`config.mk`:
```
export PLATFORM = asap7
export DESIGN_NAME = thor2024_rf_wrbuf
export DESIGN_NICKNAME = d
export VERILOG_FILES = /design/src/rtl/thor2024_rf_wrbuf.sv
export SDC_FILE = /design/constraint.sdc
export NUM_CORES = 2
export LEC_CHECK = 0
export BUFFER_PORTS_ARGS = -buffer_cell BUFx2_ASAP7_75t_R
export CAP_MARGIN = 10
export CORE_MARGIN = 1
export CORE_UTILIZATION = 35
export CORNER = BC
export DETAILED_ROUTE_END_ITERATION = 7
export PLACE_DENSITY = 0.52
export SETUP_SLACK_MARGIN = 2.0
export SLEW_MARGIN = 20
export SYNTH_ARGS = -nofsm -noshare
export SYNTH_HDL_FRONTEND = slang
export SYNTH_SLANG_ARGS = --single-unit
```
`constraint.sdc`:
```
# times in ps, capacitances in fF
create_clock -name clk -period 420 [get_ports clk]
set_clock_uncertainty 15 [all_clocks]
set_input_delay 0 -clock clk [delete_from_list [all_inputs] [get_ports clk]]
set_output_delay 0 -clock clk [all_outputs]
set_load 1 [all_outputs]
```
`src/rtl/thor2024_rf_wrbuf.sv`:
```
// Commit write buffer in front of the register-file RAM write port: two in-order
// pushes per clock, one RAM write per clock, byte-granular forwarding of in-flight writes.
module thor2024_rf_wrbuf #(
    parameter int WID  = 64,
    parameter int DEP  = 256,
    parameter int QDEP = 8,
    localparam int AW  = $clog2(DEP),
    localparam int BW  = WID / 8,
    localparam int PW  = $clog2(QDEP),
    localparam int CW  = PW + 1
) (
    input  logic            clk,
    input  logic            rst_n,
    input  logic            wr0_v,
    input  logic [AW-1:0]   wr0_addr,
    input  logic [WID-1:0]  wr0_data,
    input  logic [BW-1:0]   wr0_be,
    input  logic            wr1_v,
    input  logic [AW-1:0]   wr1_addr,
    input  logic [WID-1:0]  wr1_data,
    input  logic [BW-1:0]   wr1_be,
    output logic            wr_rdy,
    output logic            ram_ena,
    output logic [BW-1:0]   ram_wea,
    output logic [AW-1:0]   ram_addra,
    output logic [WID-1:0]  ram_dina,
    input  logic [AW-1:0]   fwd_addr,
    output logic            fwd_hit,
    output logic [BW-1:0]   fwd_be,
    output logic [WID-1:0]  fwd_data,
    output logic [CW-1:0]   count,
    output logic            ovf
);

    localparam logic [PW-1:0] ONE_P = PW'(1);

    logic [AW-1:0]  addr_q [QDEP];
    logic [WID-1:0] data_q [QDEP];
    logic [BW-1:0]  be_q   [QDEP];

    logic [CW-1:0]  count_q, count_d;
    logic [PW-1:0]  head_q, head_d, tail_q, tail_d, tail1_s;
    logic           ovf_q, ovf_d;
    logic           ram_ena_q;
    logic [BW-1:0]  ram_wea_q;
    logic [AW-1:0]  ram_addra_q;
    logic [WID-1:0] ram_dina_q;

    logic           p0_s, p1_s, push0_s, push1_s, drop_s, pop_s, wr_rdy_s;
    logic [CW-1:0]  npush_s;

    // Push/pop decisions; a push into an empty queue is not popped in the same cycle.
    always_comb begin
        p0_s     = wr0_v && (wr0_be != {BW{1'b0}});
        p1_s     = wr1_v && (wr1_be != {BW{1'b0}});
        wr_rdy_s = (count_q <= CW'(QDEP - 2));
        push0_s  = p0_s && wr_rdy_s;
        push1_s  = p1_s && wr_rdy_s;
        drop_s   = (p0_s || p1_s) && !wr_rdy_s;
        pop_s    = (count_q != {CW{1'b0}});
        tail1_s  = push0_s ? tail_q + ONE_P : tail_q;
        npush_s  = CW'(push0_s) + CW'(push1_s);
        count_d  = count_q + npush_s - CW'(pop_s);
        head_d   = pop_s ? head_q + ONE_P : head_q;
        tail_d   = tail_q + npush_s[PW-1:0];
        ovf_d    = ovf_q | drop_s;
    end

    // Pointer, occupancy and sticky overflow state.
    always_ff @(posedge clk or negedge rst_n) begin
        if (!rst_n) begin
            count_q <= {CW{1'b0}};
            head_q  <= {PW{1'b0}};
            tail_q  <= {PW{1'b0}};
            ovf_q   <= 1'b0;
        end else begin
            count_q <= count_d;
            head_q  <= head_d;
            tail_q  <= tail_d;
            ovf_q   <= ovf_d;
        end
    end

    // Queue storage; slot 1 lands right behind slot 0 when both push.
    always_ff @(posedge clk or negedge rst_n) begin
        if (!rst_n) begin
            for (int k = 0; k < QDEP; k++) begin
                addr_q[k] <= {AW{1'b0}};
                data_q[k] <= {WID{1'b0}};
                be_q[k]   <= {BW{1'b0}};
            end
        end else begin
            if (push0_s) begin
                addr_q[tail_q] <= wr0_addr;
                data_q[tail_q] <= wr0_data;
                be_q[tail_q]   <= wr0_be;
            end
            if (push1_s) begin
                addr_q[tail1_s] <= wr1_addr;
                data_q[tail1_s] <= wr1_data;
                be_q[tail1_s]   <= wr1_be;
            end
        end
    end

    // RAM port registers; address and data hold while idle.
    always_ff @(posedge clk or negedge rst_n) begin
        if (!rst_n) begin
            ram_ena_q   <= 1'b0;
            ram_wea_q   <= {BW{1'b0}};
            ram_addra_q <= {AW{1'b0}};
            ram_dina_q  <= {WID{1'b0}};
        end else if (pop_s) begin
            ram_ena_q   <= 1'b1;
            ram_wea_q   <= be_q[head_q];
            ram_addra_q <= addr_q[head_q];
            ram_dina_q  <= data_q[head_q];
        end else begin
            ram_ena_q   <= 1'b0;
            ram_wea_q   <= {BW{1'b0}};
        end
    end

    logic [BW-1:0]  fbe_s;
    logic [WID-1:0] fdat_s;
    logic [PW-1:0]  idx_s;
    logic           live_s;

    // Forwarding: walk candidates oldest to youngest so younger bytes overwrite older ones.
    always_comb begin
        fbe_s  = {BW{1'b0}};
        fdat_s = {WID{1'b0}};
        idx_s  = head_q;
        live_s = ram_ena_q && (ram_addra_q == fwd_addr);
        for (int i = 0; i < BW; i++) begin
            fbe_s[i]        = (live_s && ram_wea_q[i]) ? 1'b1 : fbe_s[i];
            fdat_s[i*8 +: 8] = (live_s && ram_wea_q[i]) ? ram_dina_q[i*8 +: 8] : fdat_s[i*8 +: 8];
        end
        for (int k = 0; k < QDEP; k++) begin
            idx_s  = head_q + PW'(k);
            live_s = (CW'(k) < count_q) && (addr_q[idx_s] == fwd_addr);
            for (int i = 0; i < BW; i++) begin
                fbe_s[i]         = (live_s && be_q[idx_s][i]) ? 1'b1 : fbe_s[i];
                fdat_s[i*8 +: 8] = (live_s && be_q[idx_s][i]) ? data_q[idx_s][i*8 +: 8] : fdat_s[i*8 +: 8];
            end
        end
    end

    assign wr_rdy    = wr_rdy_s;
    assign ram_ena   = ram_ena_q;
    assign ram_wea   = ram_wea_q;
    assign ram_addra = ram_addra_q;
    assign ram_dina  = ram_dina_q;
    assign fwd_be    = fbe_s;
    assign fwd_hit   = |fbe_s;
    assign fwd_data  = fdat_s;
    assign count     = count_q;
    assign ovf       = ovf_q;

endmodule

```
# Yosys cells after proc, flatten, opt, wreduce, memory -nomap -nowiden
# Index checks and enable logic that the tools add are counted.
[op_classes]
addsub = 12
n_mul = 0
n_div = 0
n_lt_le_gt_ge = 21
eq_ne = 9
shifts = 0
n_mux = 239
bitwise_logic = 11
n_reduce_logical = 94
[ops]
columns = ["op", "n"]
rows = [
  ["$bmux W64 S3", 8],
  ["$mux W64", 22],
  ["$bwmux W512", 2],
  ["$mux W512", 2],
  ["$mux W8", 107],
  ["$bmux W8 S3", 16],
  ["$demux W64 S3", 2],
  ["$bwmux W64", 4],
  ["$logic_and A1 B1 Y1", 88],
  ["$mux W1", 73],
  ["$eq A8 B8 Y1", 9],
  ["$demux W8 S3", 2],
  ["$ge A4 B4 Y1 const B", 10],
  ["$not A3 Y4", 10],
  ["$lt A3 B4 Y1 const A", 4],
  ["$reduce_bool A8 Y1", 2],
  ["$add A3 B3 Y3 const B", 4],
  ["$lt A1 B4 Y1 const A", 2],
  ["$lt A2 B4 Y1 const A", 2],
  ["$lt A4 B1 Y1 const B", 2],
  ["$reduce_or A8 Y1", 1],
  ["$add A3 B1 Y3 const B", 2],
  ["$add A3 B2 Y3 const B", 2],
  ["$add A4 B2 Y4", 1],
  ["9 further kinds", 9],
]
[word_totals]
reg_bits = 732
latch_bits = 0
ramBits = 0
romBits = 0
out_inout_bits = 160
word_cells = 418
memories = 0

# Depth between registers and ports, before layout
[depth]
ltp_word = 16
mapped_depth = 19
depth_no_buf = 11

# Worst setup path before layout
# Ideal clock, no wire load.
[synth_timing]
path_type = "reg2out"
from = "register head_q[1]"
to = "output fwd_data[23]"
arrival_time_ps = 369.2
required_time_ps = 405.0
path_slack_ps = 35.8
path_stages_with_launch = 17
path_cell_list = "DFFASRHQNx1 > BUFx6f > BUFx12f > BUFx3 > AND2x2 > AOI21x1 > AOI211x1 > AOI21x1 > XNOR2x2 > OR5x1 > BUFx2 > BUFx2 > OR3x1 > AO21x1 > OA211x2 > OA21x2 > OA21x2"
[synth_between]
elab_chain_cells = 15
elab_cells_between_ends = 119
cone_classes = "7 x add/sub; 8 x eq/ne; 80 x mux; 8 x bitwise; 16 x reduce/logical"
[synth_lines]
columns = ["item", "line_no", "source"]
rows = [
  ["from (decl)", "42", "logic [PW-1:0] head_q, head_d, tail_q, tail_d, tail1_s;"],
  ["from (signal assigned)", "73", "head_q <= {PW{1'b0}};"],
  ["$add A3 B1 Y3 / $not A3 Y4 (equally long branches)", "140, 141, 144", ""],
  ["$not A3 Y4 (implied by the code) / $bmux W8 S3 (equally long branches)", "141, 144", ""],
  ["$bmux W8 S3 / $mux W8 (equally long branches)", "141", "live_s = (CW'(k) < count_q) && (addr_q[idx_s] == fwd_addr);"],
  ["$mux W8 (implied by the code)", "141", ""],
  ["$mux W8 (implied by the code) / $eq A8 B8 Y1 (equally long branches)", "141", ""],
  ["$eq A8 B8 Y1 / $logic_and A1 B1 Y1 (equally long branches)", "141", ""],
  ["$logic_and A1 B1 Y1, on equally long branches", "141, 144", ""],
  ["$logic_and A1 B1 Y1 / $mux W8 (equally long branches)", "144", "fdat_s[i*8 +: 8] = (live_s && be_q[idx_s][i]) ? data_q[idx_s][i*8 +: 8] : fdat_s[i*8 +: 8];"],
  ["$mux W8 (6 in series)", "144", ""],
  ["$mux W8 *", "144", ""],
  ["to (decl)", "30", "output logic [WID-1:0] fwd_data,"],
]
# Every way passes the cells marked *; elsewhere a longest branch is shown, timed or not. The select of a mux whose other input is x is not followed.

# Final worst setup path
[layout_timing]
from = "register head_q[0]"
to = "output fwd_data[11]"
# Same word-level chain as after synthesis.

==> results.json <==
{
  "outcome": "finished with violations",
  "violations": "setup timing",
  "cts_sinks": 732,
  "ir_worst_vdd_uv": 12100,
  "cts_buffer_depth": 3,
  "ys.warnings.count": 1,
  "max-slew-margin-rel_pct": 21.0,
  "final_antenna_net_count": 0,
  "p_sw_share_pct": 45.4,
  "tightestPinTransition_ps": 253,
  "cts_buffers": 45,
  "fp.dieArea_sq_um": 3130,
  "drtIter0Drc": 4008,
  "post-route-util_pct": 44.0,
  "dr.pass1.iters": 5,
  "via_per_inst": 8.58,
  "critPathLaunchType": "flip-flop",
  "grt.total_usage_pct": 15.5,
  "finalHoldViolations": 0,
  "layout.cells.non_filler": 11760,
  "dp_cells": 10046,
  "path_clk_slew_ps": 17,
  "drc": 0,
  "wl_m3_microns": 19200,
  "p_seq_share_pct": 16.3,
  "io_buffer_count": 331,
  "fin_tns_setup_ps": -6938,
  "routed-wl-m4_microns": 7340,
  "grt_pass1_vias": 83325,
  "pin_count": 332,
  "via_count": 100882,
  "grt_max_degree": 147,
  "hpwl_microns": 30800,
  "power-per-cell-area_nw_per_um2": 30100,
  "fillCellCount": 15422,
  "wl_m2_microns": 15200,
  "globalplace.congestion": 0.643,
  "die_w_microns": 55.9,
  "cts_tree": "built",
  "start_util_pct": 35.1,
  "period_minus_slack_ps": 553,
  "layout-drive-gt1-share_pct": 45.0,
  "postSynthCellCount": 8404,
  "slew_violations": 0,
  "grt_pass1_wl_microns": 58200,
  "maxCapViolations": 0,
  "avgSynthCellArea_sq_um": 0.121,
  "p_leak_nw": 764,
  "min_period_over_period_pct": 132,
  "hold_path.class": "input port to flip-flop",
  "p_clk_share_pct": 7.2,
  "clock_latency_ps": 83,
  "coreArea_sq_um": 2900,
  "area_growth_pct": 25.1,
  "p_switching_mw": 17.4,
  "syn_area_sq_um": 1020,
  "rsz0062_at_grt": "true",
  "p_comb_share_pct": 76.6,
  "rows": 199,
  "path_class": "flip-flop to output port",
  "yosysSeqAreaShare_pct": 27.3,
  "fin_area_sq_um": 1270,
  "worstPathArrival_ps": 538,
  "htree_levels": 2,
  "nets": 11299,
  "fmax_mhz": 1810,
  "synth_cell_types": 49,
  "clockRootBuffer": "BUFx16f",
  "setup_violations": 73,
  "grt_overflow": 0,
  "whs_ps": 18.5,
  "die_h_microns": 55.9,
  "crit_path_end_kind": "output port",
  "crit_path_max_fanout": 129,
  "antenna_cells": 0,
  "placed_area_sq_um": 1110,
  "worst_slack_ps": -133,
  "worstPathRequired_ps": 405,
  "wire_per_inst_microns": 3.65,
  "synth-seq-cells": 732,
  "drt_wl_total_microns": 43000,
  "p_int_mw": 20.9
}
critical path, cell delays in order (launching register included):
cell and delay, ps:
DFFASRHQNx1 43, BUFx6f 18, INVx3 13, BUFx6f 20
BUFx12f 38, OA211x2 65, AO21x1 21, AND2x2 16
AO21x1 19, AO222x2 31, OA211x2 25, OR3x1 20
AO21x2 19, BUFx3 14
power by group through the flow:
stage / Clock, mW / Combinational (mW) / Sequential [mW]
2_1_floorplan: 0 / 21.8 / 5.95
3_3_place_gp: 0 / 27.0 / 6.26
3_5_place_dp: 0 / 27.1 / 6.26
4_1_cts: 2.76 / 28.4 / 6.21
5_1_grt: 2.84 / 30.2 / 6.30
6_report: 2.75 / 29.4 / 6.24
metrics by stage:
stage | worst slack (ps) | power, mW
2_1_floorplan | 35.8 | 27.7
3_3_place_gp | -22.8 | 33.2
3_5_place_dp | -20.8 | 33.4
4_1_cts | -117 | 37.4
5_1_grt | -121 | 39.3
6_report | -133 | 38.4
per-layer routing:
layer	vias to the layer above	part of all wire (%)	global-route usage [%]
M1	34752	-	-
M2	56111	35	36.6
M3	9224	45	29.1
M4	777	17	7.71
M5	16	2.9	2.64
M6	2	0.019	0
M7	-	0	0
cell type report:
class / instances / area [sq um] / area share (%)
Sequential cell: 732 / 277 / 21.8
Inverter: 447 / 19.8 / 1.55
Timing Repair Buffer: 2731 / 234 / 18.4
Clock buffer: 56 / 21.7 / 1.70
Tie cell: 732 / 32.0 / 2.51
Tap cell: 599 / 17.5 / 1.37
Clock inverter: 27 / 4.74 / 0.372
Multi-Input combinational cell: 6436 / 666 / 52.3
final timing paths:
| kind | end | depth (start not counted) | start | slack, ps |
|---|---|---|---|---|
| min in group asynchronous | data_q[149] | 7 | rst_n | 32 |
| worst max-delay path | fwd_data[11] | 13 | head_q[0] | -133 |
| worst max register to register | data_q[95] | 11 | count[1] | 15 |
| worst min-delay path | addr_q[46] | 10 | wr1_addr[6] | 18 |
| max in group asynchronous | be_q[23] | 8 | rst_n | 255 |
| worst min register to register | ovf | 2 | ovf | 38 |
cells in the mapped netlist (all sizes together):
master     number  area share, %
AND2          738            6.3
AND3          160            1.4
AND4           71           0.71
AND5           15           0.19
AO21          998            8.6
AO211           4          0.092
AO22            3          0.039
AO221         690            9.9
AO222           5          0.086
AO31           11           0.25
AO32           11           0.13
AO33            1          0.014
AOI21         315            3.6
AOI211         68            1.2
AOI22           4          0.057
AOI221          1          0.020
BUF           788            5.8
DFFASRHQN     732             27
FA              2          0.040
INV           447            1.9
NAND2         731            6.3
NAND3          11           0.17
NOR2          840            7.2
NOR3           28           0.44
OA21          586            5.9
OA211         460            5.3
OA22            9           0.13
OA222           2          0.034
OA31           17           0.37
OA33            5          0.072
OAI21         136            1.6
OAI22           4          0.057
OR2           214            1.8
OR3           173            1.5
OR4            48           0.48
OR5            10           0.11
TIEHI           1         0.0043
XNOR2          61           0.96
XOR2            4          0.063
cell families after synthesis:
logic type	count (synthesis)	synth area share, %
compound gates	3330	37.3
xor+xnor	65	1.02
fa+ha+maj	2	0.0401
buf+inv	1235	7.69
flops	732	27.3
other cells	1	0.00430
simple gates	3039	26.7
state kept, by name (all words and copies together) (netlist names):
name	cells
be_q	64
data_q	512
ram_wea	8
ram_dina	64
count	4
tail_q	3
ram_addra	8
addr_q	64
ram_ena	1
head_q	3
ovf	1
cells in the final DEF, fill, tap and decap left out, drive strengths merged, types with 10 or more instances in the layout:
master,Yosys,final
AND2,738,738
AND3,160,160
AND4,71,71
AND5,15,15
AO21,998,998
AO221,690,690
AO31,11,11
AO32,11,11
AOI21,315,315
AOI211,68,68
BUF,788,2787
DFFASRHQN,732,732
INV,447,465
NAND2,731,731
NAND3,11,11
NOR2,840,840
NOR3,28,28
OA21,586,586
OA211,460,460
OA31,17,17
OAI21,136,136
OR2,214,214
OR3,173,173
OR4,48,48
OR5,10,10
TIEHI,1,732
XNOR2,61,61
timing repair:
item | CTS | global route
hold buffers | 1543 | 0
endpoints found under the hold margin | 1380 | 0
pin swaps | 65 | 141
gates cloned | 7 | 22
resized for setup | 156 | 175
setup endpoints to repair | 73 | 73
setup buffers | 26 | 33
Note: power is estimated with default switching activity, not from simulation.
